<file path="config.mk">
export PLATFORM = asap7
export DESIGN_NAME = sdmf_reduce_triple
export DESIGN_NICKNAME = d
export VERILOG_FILES = /design/src/rtl/sdmf_pkg.sv /design/src/rtl/sdmf_axis_reg.sv /design/src/rtl/sdmf_reduce_triple.sv
export SDC_FILE = /design/constraint.sdc
export NUM_CORES = 1
export LEC_CHECK = 0
export BUFFER_PORTS_ARGS = -buffer_cell BUFx4_ASAP7_75t_R
export CAP_MARGIN = 20
export CORE_UTILIZATION = 44
export CORNER = BC
export DETAILED_ROUTE_END_ITERATION = 7
export PLACE_DENSITY = 0.74
export SLEW_MARGIN = 30
export SYNTH_ARGS = -nofsm -noshare
export SYNTH_HDL_FRONTEND = slang
export SYNTH_SLANG_ARGS = --single-unit
</file>
<file path="constraint.sdc">
# times in ps, capacitances in fF
create_clock -name clk -period 580 [get_ports clk]
set_clock_uncertainty 5 [all_clocks]
set_input_delay 58 -clock clk [delete_from_list [all_inputs] [get_ports clk]]
set_output_delay 58 -clock clk [all_outputs]
set_load 10 [all_outputs]
</file>
<file path="src/rtl/sdmf_pkg.sv">
// sdmf_pkg: shared frame-state encoding and header-register layout for the SDMF reducer
package sdmf_pkg;
  typedef enum logic [2:0] {IDLE, PASS, DROP, DRAIN, WAIT} state_t;
  typedef struct packed {
    logic [7:0] til;
    logic [7:0] sil;
  } hdr_t;
endpackage

</file>
<file path="src/rtl/sdmf_axis_reg.sv">
// sdmf_axis_reg: one-deep AXI-stream register slice for tdata/tlast
module sdmf_axis_reg #(
  parameter int W = 24
) (
  input  logic         clk,
  input  logic         reset,
  input  logic         in_valid,
  output logic         in_ready,
  input  logic         in_last,
  input  logic [W-1:0] in_data,
  output logic         out_valid,
  input  logic         out_ready,
  output logic         out_last,
  output logic [W-1:0] out_data
);
  assign in_ready = !out_valid || out_ready;
  always_ff @(posedge clk or posedge reset)
    if (reset) begin
      out_valid <= 1'b0;
      out_last  <= 1'b0;
      out_data  <= '0;
    end else if (in_valid && in_ready) begin
      out_valid <= 1'b1;
      out_last  <= in_last;
      out_data  <= in_data;
    end else if (out_ready) begin
      out_valid <= 1'b0;
      out_last  <= 1'b0;
    end
endmodule

</file>
<file path="src/rtl/sdmf_reduce_triple.sv">
// sdmf_reduce_triple: forwards SDMF frames whose FDSSI lies in [FDSSI_L, FDSSI_H] with folded time/space headers, drops the rest; SDMF_REDUCE_TAG_EN stamps the window-relative FDSSI into output tdata
module sdmf_reduce_triple
  import sdmf_pkg::*;
#(
  parameter int                       I_FDSSI_WIDTH = 2,
  parameter logic [I_FDSSI_WIDTH-1:0] I_MAX_FDSSI   = 2'b11,
  parameter int                       I_FDSTI_WIDTH = 32,
  parameter int                       I_TOM_WIDTH   = 0,
  parameter int                       I_TOM_OFFSET  = 2,
  parameter int                       I_SOM_OFFSET  = 2,
  parameter int                       I_DATA_WIDTH  = 24,
  parameter int                       O_DATA_WIDTH  = 24,
  parameter int                       O_TAM_WIDTH   = 2,
  parameter int                       O_TAM_OFFSET  = 2,
  parameter int                       I_SMASK_WIDTH = 4,
  parameter int                       AXI_BUS_WIDTH = 32,
  parameter int                       AXI_ADDR_LEN  = 11
) (
  input  logic                                  clk,
  input  logic                                  reset,
  input  logic [AXI_ADDR_LEN-1:0]               PN_addr,
  input  logic [I_FDSSI_WIDTH-1:0]              FDSSI_L,
  input  logic [I_FDSSI_WIDTH-1:0]              FDSSI_H,
  input  logic                                  SDMFi_d_EFF,
  input  logic [AXI_ADDR_LEN-1:0]               SDMFi_d_PCF,
  input  logic [I_FDSTI_WIDTH-1:0]              SDMFi_d_FDSTI,
  input  logic [I_FDSSI_WIDTH-1:0]              SDMFi_d_FDSSI,
  input  logic [1:0]                            SDMFi_d_FI_valid,
  input  logic [I_TOM_OFFSET-1:0]               SDMFi_d_STI,
  input  logic [7:0]                            SDMFi_d_TIL,
  input  logic [I_SOM_OFFSET-1:0]               SDMFi_d_SSI,
  input  logic [7:0]                            SDMFi_d_SIL,
  input  logic [1:0]                            SDMFi_d_BI_valid,
  input  logic                                  SDMFi_d_tvalid,
  output logic                                  SDMFi_d_tready,
  input  logic                                  SDMFi_d_tlast,
  input  logic [I_DATA_WIDTH-1:0]               SDMFi_d_tdata,
  input  logic                                  SDMFi_d_frame_valid,
  output logic                                  SDMFi_d_EF_ack,
  output logic [AXI_ADDR_LEN-1:0]               SDMFo_d_PCF,
  output logic [I_FDSTI_WIDTH-I_TOM_WIDTH-1:0]  SDMFo_d_FDSTI,
  output logic                                  SDMFo_d_FI_valid,
  output logic [I_TOM_WIDTH+I_TOM_OFFSET-1:0]   SDMFo_d_STI,
  output logic [7:0]                            SDMFo_d_TIL,
  output logic [I_FDSSI_WIDTH+I_SOM_OFFSET-1:0] SDMFo_d_SSI,
  output logic [7:0]                            SDMFo_d_SIL,
  output logic                                  SDMFo_d_BI_valid,
  output logic                                  SDMFo_d_tvalid,
  input  logic                                  SDMFo_d_tready,
  output logic                                  SDMFo_d_tlast,
  output logic [O_DATA_WIDTH-1:0]               SDMFo_d_tdata,
  output logic                                  SDMFo_d_frame_valid
);
  localparam int STI_W   = I_TOM_WIDTH + I_TOM_OFFSET;
  localparam int FDSTI_W = I_FDSTI_WIDTH - I_TOM_WIDTH;
  state_t state, state_nx;
  hdr_t hdr;
  logic first, start, sel, enter, pass_rdy, slice_ready, in_acc_last, out_acc_last, unused;
  logic [I_FDSSI_WIDTH-1:0] rel;
  logic [O_DATA_WIDTH-1:0] din;
  assign unused = ^{SDMFi_d_FI_valid[1], SDMFi_d_BI_valid[1], SDMFi_d_PCF,
                    32'(AXI_BUS_WIDTH + O_TAM_WIDTH + O_TAM_OFFSET)};
  assign rel   = SDMFi_d_FDSSI - FDSSI_L;
  assign start = SDMFi_d_frame_valid && SDMFi_d_FI_valid[0];
  assign sel   = !SDMFi_d_EFF && SDMFi_d_FDSSI >= FDSSI_L && SDMFi_d_FDSSI <= FDSSI_H &&
                 SDMFi_d_FDSSI <= I_MAX_FDSSI && int'(SDMFi_d_FDSSI) < I_SMASK_WIDTH;
  assign enter = state == IDLE && start && sel;
  // first PASS cycle is the header cycle, so input is held off for it
  assign pass_rdy       = state == PASS && !first;
  assign SDMFi_d_tready = pass_rdy ? slice_ready : state == DROP;
  assign in_acc_last    = SDMFi_d_tvalid && SDMFi_d_tready && SDMFi_d_tlast;
  assign out_acc_last   = SDMFo_d_tvalid && SDMFo_d_tready && SDMFo_d_tlast;
  assign SDMFo_d_TIL    = hdr.til;
  assign SDMFo_d_SIL    = hdr.sil;
  always_comb
    state_nx = state == IDLE  ? (start ? (sel ? PASS : DROP) : IDLE) :
               state == PASS  ? (in_acc_last ? DRAIN : PASS) :
               state == DROP  ? (in_acc_last ? WAIT : DROP) :
               state == DRAIN ? (out_acc_last ? WAIT : DRAIN) :
               (SDMFi_d_frame_valid ? WAIT : IDLE);
  always_ff @(posedge clk or posedge reset)
    if (reset) begin
      state               <= IDLE;
      first               <= 1'b0;
      SDMFi_d_EF_ack      <= 1'b0;
      SDMFo_d_FI_valid    <= 1'b0;
      SDMFo_d_BI_valid    <= 1'b0;
      SDMFo_d_frame_valid <= 1'b0;
      SDMFo_d_PCF         <= '0;
      SDMFo_d_FDSTI       <= '0;
      SDMFo_d_STI         <= '0;
      SDMFo_d_SSI         <= '0;
      hdr                 <= '0;
    end else begin
      state               <= state_nx;
      first               <= enter;
      SDMFi_d_EF_ack      <= in_acc_last;
      SDMFo_d_FI_valid    <= enter;
      SDMFo_d_BI_valid    <= enter && SDMFi_d_BI_valid[0];
      SDMFo_d_frame_valid <= enter || (SDMFo_d_frame_valid && !out_acc_last);
      if (enter) begin
        SDMFo_d_PCF   <= PN_addr;
        SDMFo_d_FDSTI <= FDSTI_W'(SDMFi_d_FDSTI >> I_TOM_WIDTH);
        // low FDSTI bits land above STI_in; with no moved bits this is STI_in alone
        SDMFo_d_STI   <= STI_W'({SDMFi_d_FDSTI, SDMFi_d_STI});
        SDMFo_d_SSI   <= {rel, SDMFi_d_SSI};
        hdr           <= '{til: SDMFi_d_TIL + 8'(I_TOM_WIDTH), sil: SDMFi_d_SIL + 8'(I_FDSSI_WIDTH)};
      end
    end
`ifdef SDMF_REDUCE_TAG_EN
  logic [I_FDSSI_WIDTH-1:0] tag;
  always_ff @(posedge clk or posedge reset)
    if (reset) tag <= '0;
    else if (enter) tag <= rel;
  always_comb begin
    din = O_DATA_WIDTH'(SDMFi_d_tdata);
    din[O_TAM_OFFSET +: O_TAM_WIDTH] = O_TAM_WIDTH'(tag);
  end
`else
  always_comb din = O_DATA_WIDTH'(SDMFi_d_tdata);
`endif
  sdmf_axis_reg #(.W(O_DATA_WIDTH)) u_slice (
    .clk      (clk),
    .reset    (reset),
    .in_valid (SDMFi_d_tvalid && pass_rdy),
    .in_ready (slice_ready),
    .in_last  (SDMFi_d_tlast),
    .in_data  (din),
    .out_valid(SDMFo_d_tvalid),
    .out_ready(SDMFo_d_tready),
    .out_last (SDMFo_d_tlast),
    .out_data (SDMFo_d_tdata)
  );
endmodule

</file>
Word-level counts from Yosys, hierarchy flattened. Index checks and enable logic that the tools add are counted.

Register bits after elaboration: 98. Logic and storage cells: 57. Output and inout port bits: 96. Memory bits (read-only): 0. Memory bits (writable): 0. Memories: 0. Input port bits: 115. Bits in latches: 0.

Multiplexer cells: 14. Bitwise gates (word level): 0. Shift operators: 0. Reductions and logical operators: 22. Add/subtract/negate cells: 2. $lt $le $gt $ge: 2. Divide/modulo/power cells: 0. Equality and inequality tests: 3. $mul: 0.

Operator list (number): 2-to-1 mux 3 bit (7); logical AND 1 bit (14); adder 8 x 2 -> 8 bit, second input constant (1); equality test 3 x 2 -> 1 bit, second input constant (2); 2-to-1 mux 2 bit (3); logical NOT 1 bit (4); 2-to-1 mux 1 bit (4); equality test 3 x 1 -> 1 bit, second input constant (1); logical NOT 3 bit (1); greater-or-equal comparator 2 bit (1); <= comparator 2 bit (1); logical OR 1 bit (2); nonzero test 2 bit (1); subtractor 2 bit (1).

Logic depth before layout (Yosys ltp). Gate-level depths: netlist of the first run.

Word-level depth: 9. Depth in mapped cells: 7. Mapped depth without buffers: 5.

Hierarchy. From an unflattened synthesis of the first run, not the netlist that was laid out.

Cells, all modules: 453. Area, all modules: 65.872 µm².

Modules (own cells, without submodules): sdmf_reduce_triple (times used 1, area each 49.047 µm², seq. area each 27.294 µm², cells each 340); sdmf_axis_reg (times used 1, area each 16.825 µm², seq. area each 9.856 µm², cells each 113).

Least setup slack after synthesis of the first run. Ideal clock, no wire load.

Kind: in2reg. Start: in SDMFi_d_FDSSI[0]. End: reg SDMFo_d_FDSTI[31]. Data required time: 560.2 ps. Setup time: 14.8 ps. Buffers on the path: 2. Arrival time: 193.8 ps. Slack: 366.5 ps. Stages on the path: 7. Cells stage by stage: INVx1 > OA211x2 > OR4x1 > INVx2 > BUFx6f > BUFx6f > OA21x2.

Cells in the longest elaborated chain, start to end: 4. Elaborated cells on any way between the ends: 5. Classes of those cells: order compare: 2; reduce/logical: 3.

Ends and longest elaborated chain: start: declaration (RTL line sdmf_reduce_triple.sv:27) `input logic [I_FDSSI_WIDTH-1:0] SDMFi_d_FDSSI,`; greater-or-equal comparator 2 bit (RTL line sdmf_reduce_triple.sv:65) `assign sel = !SDMFi_d_EFF && SDMFi_d_FDSSI >= FDSSI_L && SDMFi_d_FDSSI <= FDSSI_H &&`; logical AND 1 bit (RTL line sdmf_reduce_triple.sv:65); logical AND 1 bit * (RTL line sdmf_reduce_triple.sv:65); logical AND 1 bit * (RTL line sdmf_reduce_triple.sv:67) `assign enter = state == IDLE && start && sel;`; net enter (RTL line sdmf_reduce_triple.sv:58) `logic first, start, sel, enter, pass_rdy, slice_ready, in_acc_last, out_acc_last, unused;`; end signal: assignment (RTL line sdmf_reduce_triple.sv:103) `SDMFo_d_FDSTI <= FDSTI_W'(SDMFi_d_FDSTI >> I_TOM_WIDTH);`; end: declaration (RTL line sdmf_reduce_triple.sv:41) `output logic [I_FDSTI_WIDTH-I_TOM_WIDTH-1:0] SDMFo_d_FDSTI,`.

Mark *: on every way through the listed nets, which the timed path passes. The rest lies on a longest branch. A chain may end at the register's enable or synchronous reset.

Final worst setup path of the first run.
Start: reg state[0]. End: out SDMFi_d_tready.

Cells in the longest elaborated chain, start to end: 3. Elaborated cells on any way between the ends: 4. Classes of those cells: eq/ne: 2; mux: 1; reduce/logical: 1.

Ends and longest elaborated chain: start: declaration (RTL line sdmf_reduce_triple.sv:56) `state_t state, state_nx;`; start signal: assignment (RTL line sdmf_reduce_triple.sv:95) `state <= state_nx;`; equality test 3 x 1 -> 1 bit (RTL line sdmf_reduce_triple.sv:69) `assign pass_rdy = state == PASS && !first;`; logical AND 1 bit (RTL line sdmf_reduce_triple.sv:69); 2-to-1 mux 1 bit * (RTL line sdmf_reduce_triple.sv:70) `assign SDMFi_d_tready = pass_rdy ? slice_ready : state == DROP;`; end: declaration (RTL line sdmf_reduce_triple.sv:35) `output logic SDMFi_d_tready,`.

Every way passes the cells marked *; elsewhere a longest branch is shown, timed or not.

==> flow_summary.json, run 1 <==
{
  "status": "complete, no violations",
  "root_buffer": "BUFx4",
  "wl_per_cell_um": 1.76,
  "core_area_sq_um": 144,
  "ys_types": 27,
  "dp_hpwl_um": 1090,
  "power_leakage_nw": 47.3,
  "p_total_mw": 1.69,
  "routabilityCongestion": 0.565,
  "pwr-share-comb": 0.621,
  "ios": 211,
  "synth.cell_area_sq_um": 65.6,
  "placed_area_sq_um": 90.6,
  "grt_pass1_wl_um": 2290,
  "clock_path_buffers": 2,
  "viasPerCell": 5.86,
  "cts_sinks": 98,
  "yosys_register_bits": 98,
  "drc": 0,
  "area_growth_pct": 40.9,
  "pwr-share-clk": 0.091,
  "worst_skew_pair.late_latency_ps": 48,
  "syn_inst": 444,
  "cts_setup_buffers": 0,
  "yosysSeqAreaShare": 0.566,
  "drt-total-wl_um": 1450,
  "cpPeakStageDelay_ps": 57,
  "clock.fmax_mhz": 3430,
  "io_buffers": 197,
  "htreeDepth": 3,
  "worstMarginPinSlew_ps": 213,
  "grt_usage": 0.0899,
  "start_util": 0.455,
  "antenna_left": 0,
  "wl_m2_um": 485,
  "period_share": 0.502,
  "drtPass1Iterations": 3,
  "path_cells": "INVx1, AND5x2, AO21x1, BUFx4",
  "post_cts_resized": 0,
  "hp-class": "input pin to flip-flop",
  "cts_hold_buf": 0,
  "setup_viol": 0,
  "insertedDiodeCount": 0,
  "p_switching_mw": 0.769,
  "wl_m3_um": 658,
  "timing_hold_violations_final": 0,
  "avgSynthCellArea_sq_um": 0.148,
  "p_per_area_nw_per_um2": 18200,
  "relSlewSlack": 0.335,
  "end_kind": "primary output",
  "critPathRequiredTime_ps": 517,
  "path_class": "flip-flop to primary output",
  "seqPwrFrac": 0.289,
  "final_layout_size_suffix_gt1_frac": 0.520,
  "p_int_mw": 0.917,
  "grt_pass1_vias": 4884,
  "irDropWorstVdd_mv": 3.84,
  "worstPathArrival_ps": 228,
  "final.setup.tns_ps": 0,
  "row_count": 44,
  "mostFrequentLayoutCells": "206 x BUFx4, 101 x INVx1, 98 x DFFASRHQNx1, 98 x TIEHIx1, 88 x OA21x2",
  "critPathMaxFanout": 27,
  "hold_start": "SDMFi_d_SIL[1]",
  "cap_violations": 0,
  "grt_max_degree": 69,
  "final-max-slew-violation-count": 0,
  "die_width_um": 14.2,
  "layout_commonest_cell": "BUFx4",
  "sw_frac_of_total": 0.456,
  "r2r-start": "state[1]$_DFF_PP0_",
  "numCtsBuffers": 9,
  "drtIter0Drc": 141,
  "rsz0062_at_grt": "no",
  "fin_area_sq_um": 92.4,
  "crit_path_start": "state[0]$_DFF_PP0_",
  "final_cells": 823,
  "placed_cells": 807,
  "grt_overflow": 0,
  "yosysWarnings": 1,
  "vias": 4826,
  "clk_pin_slew_ps": 21,
  "period_needed_ps": 291,
  "die_h_um": 14.2,
  "m4_length_um": 140,
  "nNetsFinal": 845,
  "slowest_stage": "AND5x2",
  "cts_tree": "done",
  "critPathLaunchType": "flip-flop",
  "die-area_sq_um": 202
}
cell usage after synthesis (all sizes together):
| library cell | n | share of area |
|---|---|---|
| NOR2 | 5 | 0.0067 |
| AOI211 | 1 | 0.0027 |
| AOI21 | 2 | 0.0036 |
| NOR3 | 1 | 0.0024 |
| OA21 | 88 | 0.14 |
| INV | 103 | 0.069 |
| BUF | 21 | 0.032 |
| NAND2 | 4 | 0.0053 |
| TIEHI | 1 | 0.00067 |
| AND3 | 4 | 0.0053 |
| OR2 | 65 | 0.087 |
| OA211 | 2 | 0.0036 |
| AND5 | 2 | 0.0062 |
| OR4 | 1 | 0.0016 |
| NAND3 | 1 | 0.0024 |
| XOR2 | 4 | 0.0098 |
| OR3 | 3 | 0.0040 |
| AND2 | 3 | 0.0049 |
| AND4 | 1 | 0.0016 |
| AO21 | 31 | 0.041 |
| XNOR2 | 2 | 0.0049 |
| DFFASRHQN | 98 | 0.57 |
| AO221 | 1 | 0.0022 |
flip-flops by register name (all words and copies together) (netlist names), 2 cells and up:
| name | flops |
|---|---|
| SDMFo_d_TIL | 8 |
| SDMFo_d_PCF | 11 |
| u_slice.out_data | 24 |
| state | 3 |
| SDMFo_d_STI | 2 |
| SDMFo_d_FDSTI | 32 |
| SDMFo_d_SSI | 4 |
| SDMFo_d_SIL | 8 |
stage by stage:
stage	utilization	worst slack [ps]	hold slack, ps
floorplan	-	337	42.5
global placement	0.628	296	43.0
detailed placement	0.628	291	43.4
CTS	0.640	287	14.6
global route	0.640	278	13.3
finish	0.640	289	16.3
logic make-up after synthesis:
kind of cell / after synthesis / synth area share
AO/OA/AOI/OAI: 125 / 0.190
buffers and inverters: 124 / 0.101
flip-flops: 98 / 0.566
AND/OR/NAND/NOR: 90 / 0.127
XOR/XNOR: 6 / 0.0147
other: 1 / 0.000667
per-layer routing:
metal | vias to the layer above | share of wire | global-route usage
M7 | - | 0 | 0
M6 | 0 | 0 | 0
M5 | 0 | 0.11 | 0.0627
M4 | 149 | 0.097 | 0.0329
M3 | 314 | 0.46 | 0.169
M2 | 2530 | 0.34 | 0.183
M1 | 1833 | - | -
final timing paths:
check	endpoint	slack [ps]	depth (start not counted)
max in group asynchronous	SDMFo_d_FDSTI[21]$_DFFE_PP0P_	413	3
setup / recovery	SDMFi_d_tready	289	4
hold / removal	SDMFo_d_SIL[1]$_DFFE_PP0P_	16	2
setup reg to reg	SDMFo_d_PCF[4]$_DFFE_PP0P_	298	5
hold reg to reg	SDMFo_d_frame_valid$_DFF_PP0_	43	2
min in group asynchronous	SDMFo_d_PCF[9]$_DFFE_PP0P_	42	2
power by group through the flow:
stage	Combinational, mW	Sequential, mW	Clock [mW]
4_1_cts	1.05	0.488	0.156
3_3_place_gp	1.04	0.495	0
3_5_place_dp	1.05	0.496	0
2_1_floorplan	0.764	0.493	0
5_1_grt	1.07	0.493	0.162
6_report	1.05	0.487	0.153
critical path: cells and delay by family (launching register included):
family / cells / cell delay [ps]
AOI/OAI and AO/OA: 1 / 22
buffers and inverters: 2 / 41
DFF: 1 / 55
and+or+nand+nor: 1 / 57
final cells by class:
class,count,area [sq um]
flip-flops and latches,98,37.1
clock buffers,15,1.76
multi-input cells,221,21.8
repair buffers,199,20.3
fillers,786,51.9
tie cells,98,4.29
well taps,88,2.57
clock inverters,1,0.0729
inverters,103,4.53
Note: power is estimated with default switching activity, not from simulation.
==> run 2, diff against run 1 <==
- PLACE_DENSITY: 0.74 -> 0.77
- clock period: 580 -> 260 ps (I/O delays scaled with it)
==> run 2 against run 1 <==
  * Count of clock-buffer cells in the layout did not move
  * Largest cell class unchanged
  * Final cell count rose by 15%
  * Highest routed layer unchanged
  * Sequential share of layout area fell by 3.6 points
  * Largest power group unchanged
  * Clock power rose by 120%
  * Non-clock buffer count rose by 122
  * Utilization rose by 6.3 points
  * Combinational power rose by 130%
  * Worst hold slack got worse by 13 ps
  * Global-route usage rose by 1.0 points
==> flow_summary.json, run 2 (same netlist as run 1, synthesis figures left out) <==
{
  "cts_setup_buffers": 0,
  "cpPeakStageDelay_ps": 56,
  "n_fill_cell": 657,
  "root_buffer": "BUFx4",
  "routabilityCongestion": 0.556,
  "period_needed_ps": 236,
  "fin_area_sq_um": 101,
  "viasPerCell": 5.87,
  "pwr-share-clk": 0.088,
  "critPathMaxFanout": 66,
  "critPathLaunchType": "flip-flop",
  "period_share": 0.908,
  "p_switching_mw": 1.75,
  "place_worst_setup_slack_ps": 41.3,
  "hold_slack_ps": 3.33,
  "final-max-slew-violation-count": 0,
  "largestRegisters": "SDMFo_d_FDSTI x32, u_slice.out_data x24, SDMFo_d_PCF x11",
  "setup_viol": 0,
  "power_leakage_nw": 53.2,
  "grt_overflow": 0,
  "area_growth_pct": 54.7,
  "pwr-share-comb": 0.627,
  "final_cells": 945,
  "path_cells": "AND5x1, INVx1, OR4x1, BUFx6f, OR2x2, OA21x2",
  "critPathRequiredTime_ps": 299,
  "gr-max-usage-layer": "M3",
  "clock.fmax_mhz": 4240,
  "fin_util": 0.703,
  "vias": 5549,
  "io_buffers": 197,
  "sw_frac_of_total": 0.458,
  "status": "complete, no violations",
  "drtPass1Iterations": 4,
  "hp-class": "input pin to flip-flop",
  "htreeDepth": 3,
  "end_kind": "flip-flop",
  "cts_hold_buf": 87,
  "start_util": 0.455,
  "relSlewSlack": 0.681,
  "timing_hold_violations_final": 0,
  "seqPwrFrac": 0.284,
  "core_area_sq_um": 144,
  "grt_util_m2": 0.202,
  "clk_pin_slew_ps": 20,
  "cap_violations": 0,
  "worstPathArrival_ps": 275,
  "die-area_sq_um": 202,
  "seq_area_sq_um": 37.1,
  "p_int_mw": 2.07,
  "dp_hpwl_um": 1150,
  "setup_ws_ps": 24.0,
  "grt_use_m4": 0.0309,
  "clock_path_buffers": 2,
  "cts_sinks": 98,
  "mostFrequentLayoutCells": "206 x BUFx4, 118 x BUFx2, 101 x INVx1",
  "rsz0062_at_grt": "no",
  "top_register": "SDMFo_d_FDSTI",
  "die_width_um": 14.2,
  "numCtsBuffers": 9,
  "slowest_stage": "DFFASRHQNx1",
  "cts_tree": "done",
  "insertedDiodeCount": 0,
  "placed_area_sq_um": 91.4,
  "die_h_um": 14.2,
  "p_total_mw": 3.82,
  "ios": 211,
  "wl_per_cell_um": 1.77,
  "final.setup.tns_ps": 0,
  "antenna_left": 0,
  "grt_pass1_wl_um": 2530,
  "row_count": 44,
  "grt_pass1_vias": 5317,
  "worst_skew_pair.late_latency_ps": 49,
  "layout_commonest_cell": "BUFx4",
  "drtIter0Drc": 205,
  "nNetsFinal": 967,
  "drt-total-wl_um": 1670,
  "worstMarginPinSlew_ps": 102,
  "critPathTopFamily": "simple AND/OR/NAND/NOR gates",
  "p_per_area_nw_per_um2": 37600,
  "path_buf_inv": 2,
  "irDropWorstVdd_mv": 8.28,
  "final_layout_size_suffix_gt1_frac": 0.588,
  "drc": 0,
  "post_cts_resized": 0,
  "grt_usage": 0.100,
  "path_class": "flip-flop to flip-flop",
  "grt_util_m3": 0.203,
  "placed_cells": 815,
  "largest_reg_flops": 32,
  "grt_max_degree": 67,
  "multi_input_area_sq_um": 21.8
}
==> run 2: changes by cell type in the layout (fill, tap and decap cells not counted), sizes merged <==
cell  previous run  this run
BUF            214       336
==> run 2: routing by layer <==
| layer | part of all wire | wire (um) | vias to the layer above |
|---|---|---|---|
| M1 | - | - | 2077 |
| M2 | 0.31 | 523 | 2923 |
| M3 | 0.50 | 833 | 397 |
| M4 | 0.10 | 169 | 152 |
| M5 | 0.087 | 145 | 0 |
| M6 | 0 | 0 | 0 |
| M7 | 0 | 0 | - |
==> run 2: worst paths after layout <==
kind                                                    start                                to  slack, ps  cells past startpoint
worst max-delay path                       state[0]$_DFF_PP0_        SDMFo_d_PCF[4]$_DFFE_PP0P_         24                      6
worst min-delay path                        SDMFi_d_tdata[13]  u_slice.out_data[13]$_DFFE_PP0P_          3                      3
worst max register to register             state[0]$_DFF_PP0_        SDMFo_d_PCF[4]$_DFFE_PP0P_         24                      6
worst min register to register  SDMFo_d_frame_valid$_DFF_PP0_     SDMFo_d_frame_valid$_DFF_PP0_         43                      2
max in group asynchronous                               reset        SDMFo_d_BI_valid$_DFF_PP0_        165                      5
min in group asynchronous                               reset     SDMFo_d_FDSTI[20]$_DFFE_PP0P_         14                      4
==> run 2: cell type report <==
type                            instances  share of cell area
Inverter                              103              0.0447
Tie cell                               98              0.0422
Sequential cell                        98               0.366
Multi-Input combinational cell        221               0.215
Timing Repair Buffer                  321               0.290
Clock buffer                           15              0.0165
Clock inverter                          1            0.000718
Tap cell                               88              0.0253
==> run 2: tightest hold or removal path, stage by stage <==
cell,delay (ps)
BUFx2,10
BUFx4,17
OA21x2,16
==> run 2: power by group through the flow <==
stage	registers [mW]	clock network, mW	logic [mW]
floorplan	1.10	0	1.70
global placement	1.10	0	2.34
detailed placement	1.10	0	2.35
CTS	1.09	0.340	2.39
global route	1.10	0.357	2.45
finish	1.09	0.338	2.40
==> run 3, diff against run 2 <==
- clock period: 260 -> 210 ps (I/O delays scaled with it)
==> run 3 against run 2 <==
  * The flow now finishes with violations (setup timing)
  * Global-route usage decreased by 0.090 points
  * Via count shrank 0.99%
  * Routed wire length decreased by 1.4%
  * Critical path type unchanged
  * Sequential power grew 23%
  * Register-to-register slack worse by 27 ps
  * First-iteration DRC count down 56%
  * Clock power up 37%
  * Worst hold slack hardly changed
  * Die area did not move
  * Flip-flop and latch count unchanged
==> flow_summary.json, run 3 (same netlist as run 1, synthesis figures left out) <==
{
  "final-max-slew-violation-count": 0,
  "period_needed_ps": 213,
  "antenna_left": 0,
  "worstPathArrival_ps": 253,
  "r2r-start": "state[0]$_DFF_PP0_",
  "drtIter0Drc": 91,
  "row_count": 44,
  "grt_usage": 0.0995,
  "htreeDepth": 3,
  "critPathMaxFanout": 37,
  "layout_commonest_cell": "BUFx4",
  "clock.fmax_mhz": 4690,
  "start_util": 0.455,
  "placed_area_sq_um": 92.0,
  "mostFrequentLayoutCells": "205 x BUFx4, 118 x BUFx2, 99 x INVx1",
  "top_register": "SDMFo_d_FDSTI",
  "worst_skew_pair.late_latency_ps": 49,
  "routabilityCongestion": 0.568,
  "irDropWorstVdd_mv": 9.83,
  "crit_path_start": "state[0]$_DFF_PP0_",
  "largest_reg_flops": 32,
  "nNetsFinal": 981,
  "path_class": "flip-flop to flip-flop",
  "viasPerCell": 5.73,
  "p_switching_mw": 2.18,
  "sw_frac_of_total": 0.451,
  "wl_m3_um": 833,
  "rr_worst_depth": 7,
  "wl_per_cell_um": 1.72,
  "grt_pass1_wl_um": 2530,
  "numCtsBuffers": 9,
  "setup_ws_ps": -3.34,
  "grt_pass1_vias": 5452,
  "m4_length_um": 158,
  "setup_viol": 19,
  "maxUsedRoutingLayer": "M5",
  "worstReg2RegEnd": "SDMFo_d_FDSTI[10]$_DFFE_PP0P_",
  "area_growth_pct": 58.8,
  "die-area_sq_um": 202,
  "clk_pin_slew_ps": 21,
  "power_leakage_nw": 56.9,
  "largestRegisters": "SDMFo_d_FDSTI x32, u_slice.out_data x24, SDMFo_d_PCF x11",
  "grt_max_degree": 99,
  "die_width_um": 14.2,
  "period_share": 1.02,
  "vias": 5494,
  "final.setup.tns_ps": -30.2,
  "p_per_area_nw_per_um2": 46300,
  "pwr-share-clk": 0.096,
  "pwr-share-comb": 0.626,
  "seqPwrFrac": 0.278,
  "core_area_sq_um": 144,
  "end_kind": "flip-flop",
  "io_buffers": 197,
  "rsz0062_at_grt": "yes",
  "placed_cells": 818,
  "wl_m2_um": 524,
  "reg2reg_slack_ps": -3,
  "fin_area_sq_um": 104,
  "die_h_um": 14.2,
  "drc": 0,
  "hp-class": "input pin to flip-flop",
  "status": "finished with violations",
  "critical_path.endpoint": "SDMFo_d_FDSTI[10]$_DFFE_PP0P_",
  "grt_overflow": 0,
  "critPathRequiredTime_ps": 250,
  "root_buffer": "BUFx4",
  "relSlewSlack": 0.800,
  "clock_path_buffers": 2,
  "p_int_mw": 2.64,
  "timing_hold_violations_final": 0,
  "final_layout_size_suffix_gt1_frac": 0.600,
  "final_cells": 959,
  "insertedDiodeCount": 0,
  "cts_sinks": 98,
  "critPathLaunchType": "flip-flop",
  "cap_violations": 0,
  "drtPass1Iterations": 3,
  "cts_tree": "done",
  "drt-total-wl_um": 1650,
  "dp_hpwl_um": 1140,
  "violations": "setup timing",
  "hold_slack_ps": 3.35,
  "worstMarginPinSlew_ps": 63.9,
  "ios": 211
}
==> run 3: through the flow <==
step	power [mW]	worst slack (ps)	util
6_report	4.82	-3.34	0.722
5_1_grt	4.93	-5.20	0.722
4_1_cts	4.81	-1.49	0.712
3_5_place_dp	4.29	4.85	0.637
3_3_place_gp	4.27	7.57	0.637
2_1_floorplan	3.47	4.34	-
==> run 3: per-layer routing <==
layer | GRT usage | vias to the layer above
M4 | 0.0335 | 144
M1 | - | 2105
M7 | 0 | -
M6 | 0 | 0
M5 | 0.0500 | 0
M2 | 0.192 | 2870
M3 | 0.211 | 375
==> run 3: repair_timing <==
action,CTS,global route
endpoints found under the hold margin,87,37
pin swaps,1,1
gates resized for setup,4,19
setup buffers,3,1
setup endpoints to repair,1,59
cloned,0,3
hold buffers,115,2
==> run 3: worst min path at each step <==
| stage | from | end | slack (ps) | depth (start not counted) |
|---|---|---|---|---|
| after floorplan | SDMFi_d_SIL[1] | SDMFo_d_SIL[1]$_DFFE_PP0P_ | 11 | 1 |
| after global placement | SDMFi_d_SIL[1] | SDMFo_d_SIL[1]$_DFFE_PP0P_ | 32 | 2 |
| after detailed placement | SDMFi_d_SIL[1] | SDMFo_d_SIL[1]$_DFFE_PP0P_ | 33 | 2 |
| after CTS | SDMFi_d_SIL[1] | SDMFo_d_SIL[1]$_DFFE_PP0P_ | 2 | 4 |
| after global routing | SDMFi_d_SIL[1] | SDMFo_d_SIL[1]$_DFFE_PP0P_ | 1 | 4 |
| final | SDMFi_d_SIL[5] | SDMFo_d_SIL[5]$_DFFE_PP0P_ | 3 | 4 |
==> run 3: area by class of cell <==
cell class / instances / area [sq um]
Tie cell: 98 / 4.29
Fill cell: 654 / 40.1
Timing Repair Buffer: 335 / 31.6
Tap cell: 88 / 2.57
Inverter: 103 / 4.59
Clock inverter: 2 / 0.175
Sequential cell: 98 / 37.1
Multi-Input combinational cell: 221 / 22.0
Clock buffer: 14 / 1.87
==> run 3: power groups by stage <==
stage                     clock network (mW)  logic, mW  registers (mW)
after floorplan                            0       2.11            1.36
after global placement                     0       2.92            1.36
after detailed placement                   0       2.93            1.36
after CTS                              0.470       3.00            1.34
after global routing                   0.488       3.09            1.35
final                                  0.463       3.02            1.34
==> run 3: worst max-delay path, cell delays in order (launching register included) <==
cell and delay (ps):
DFFASRHQNx1 45, BUFx3 15, AND5x2 27, INVx2 5, OR4x2 40, BUFx12f 20
OR2x2 25, OA21x2 12
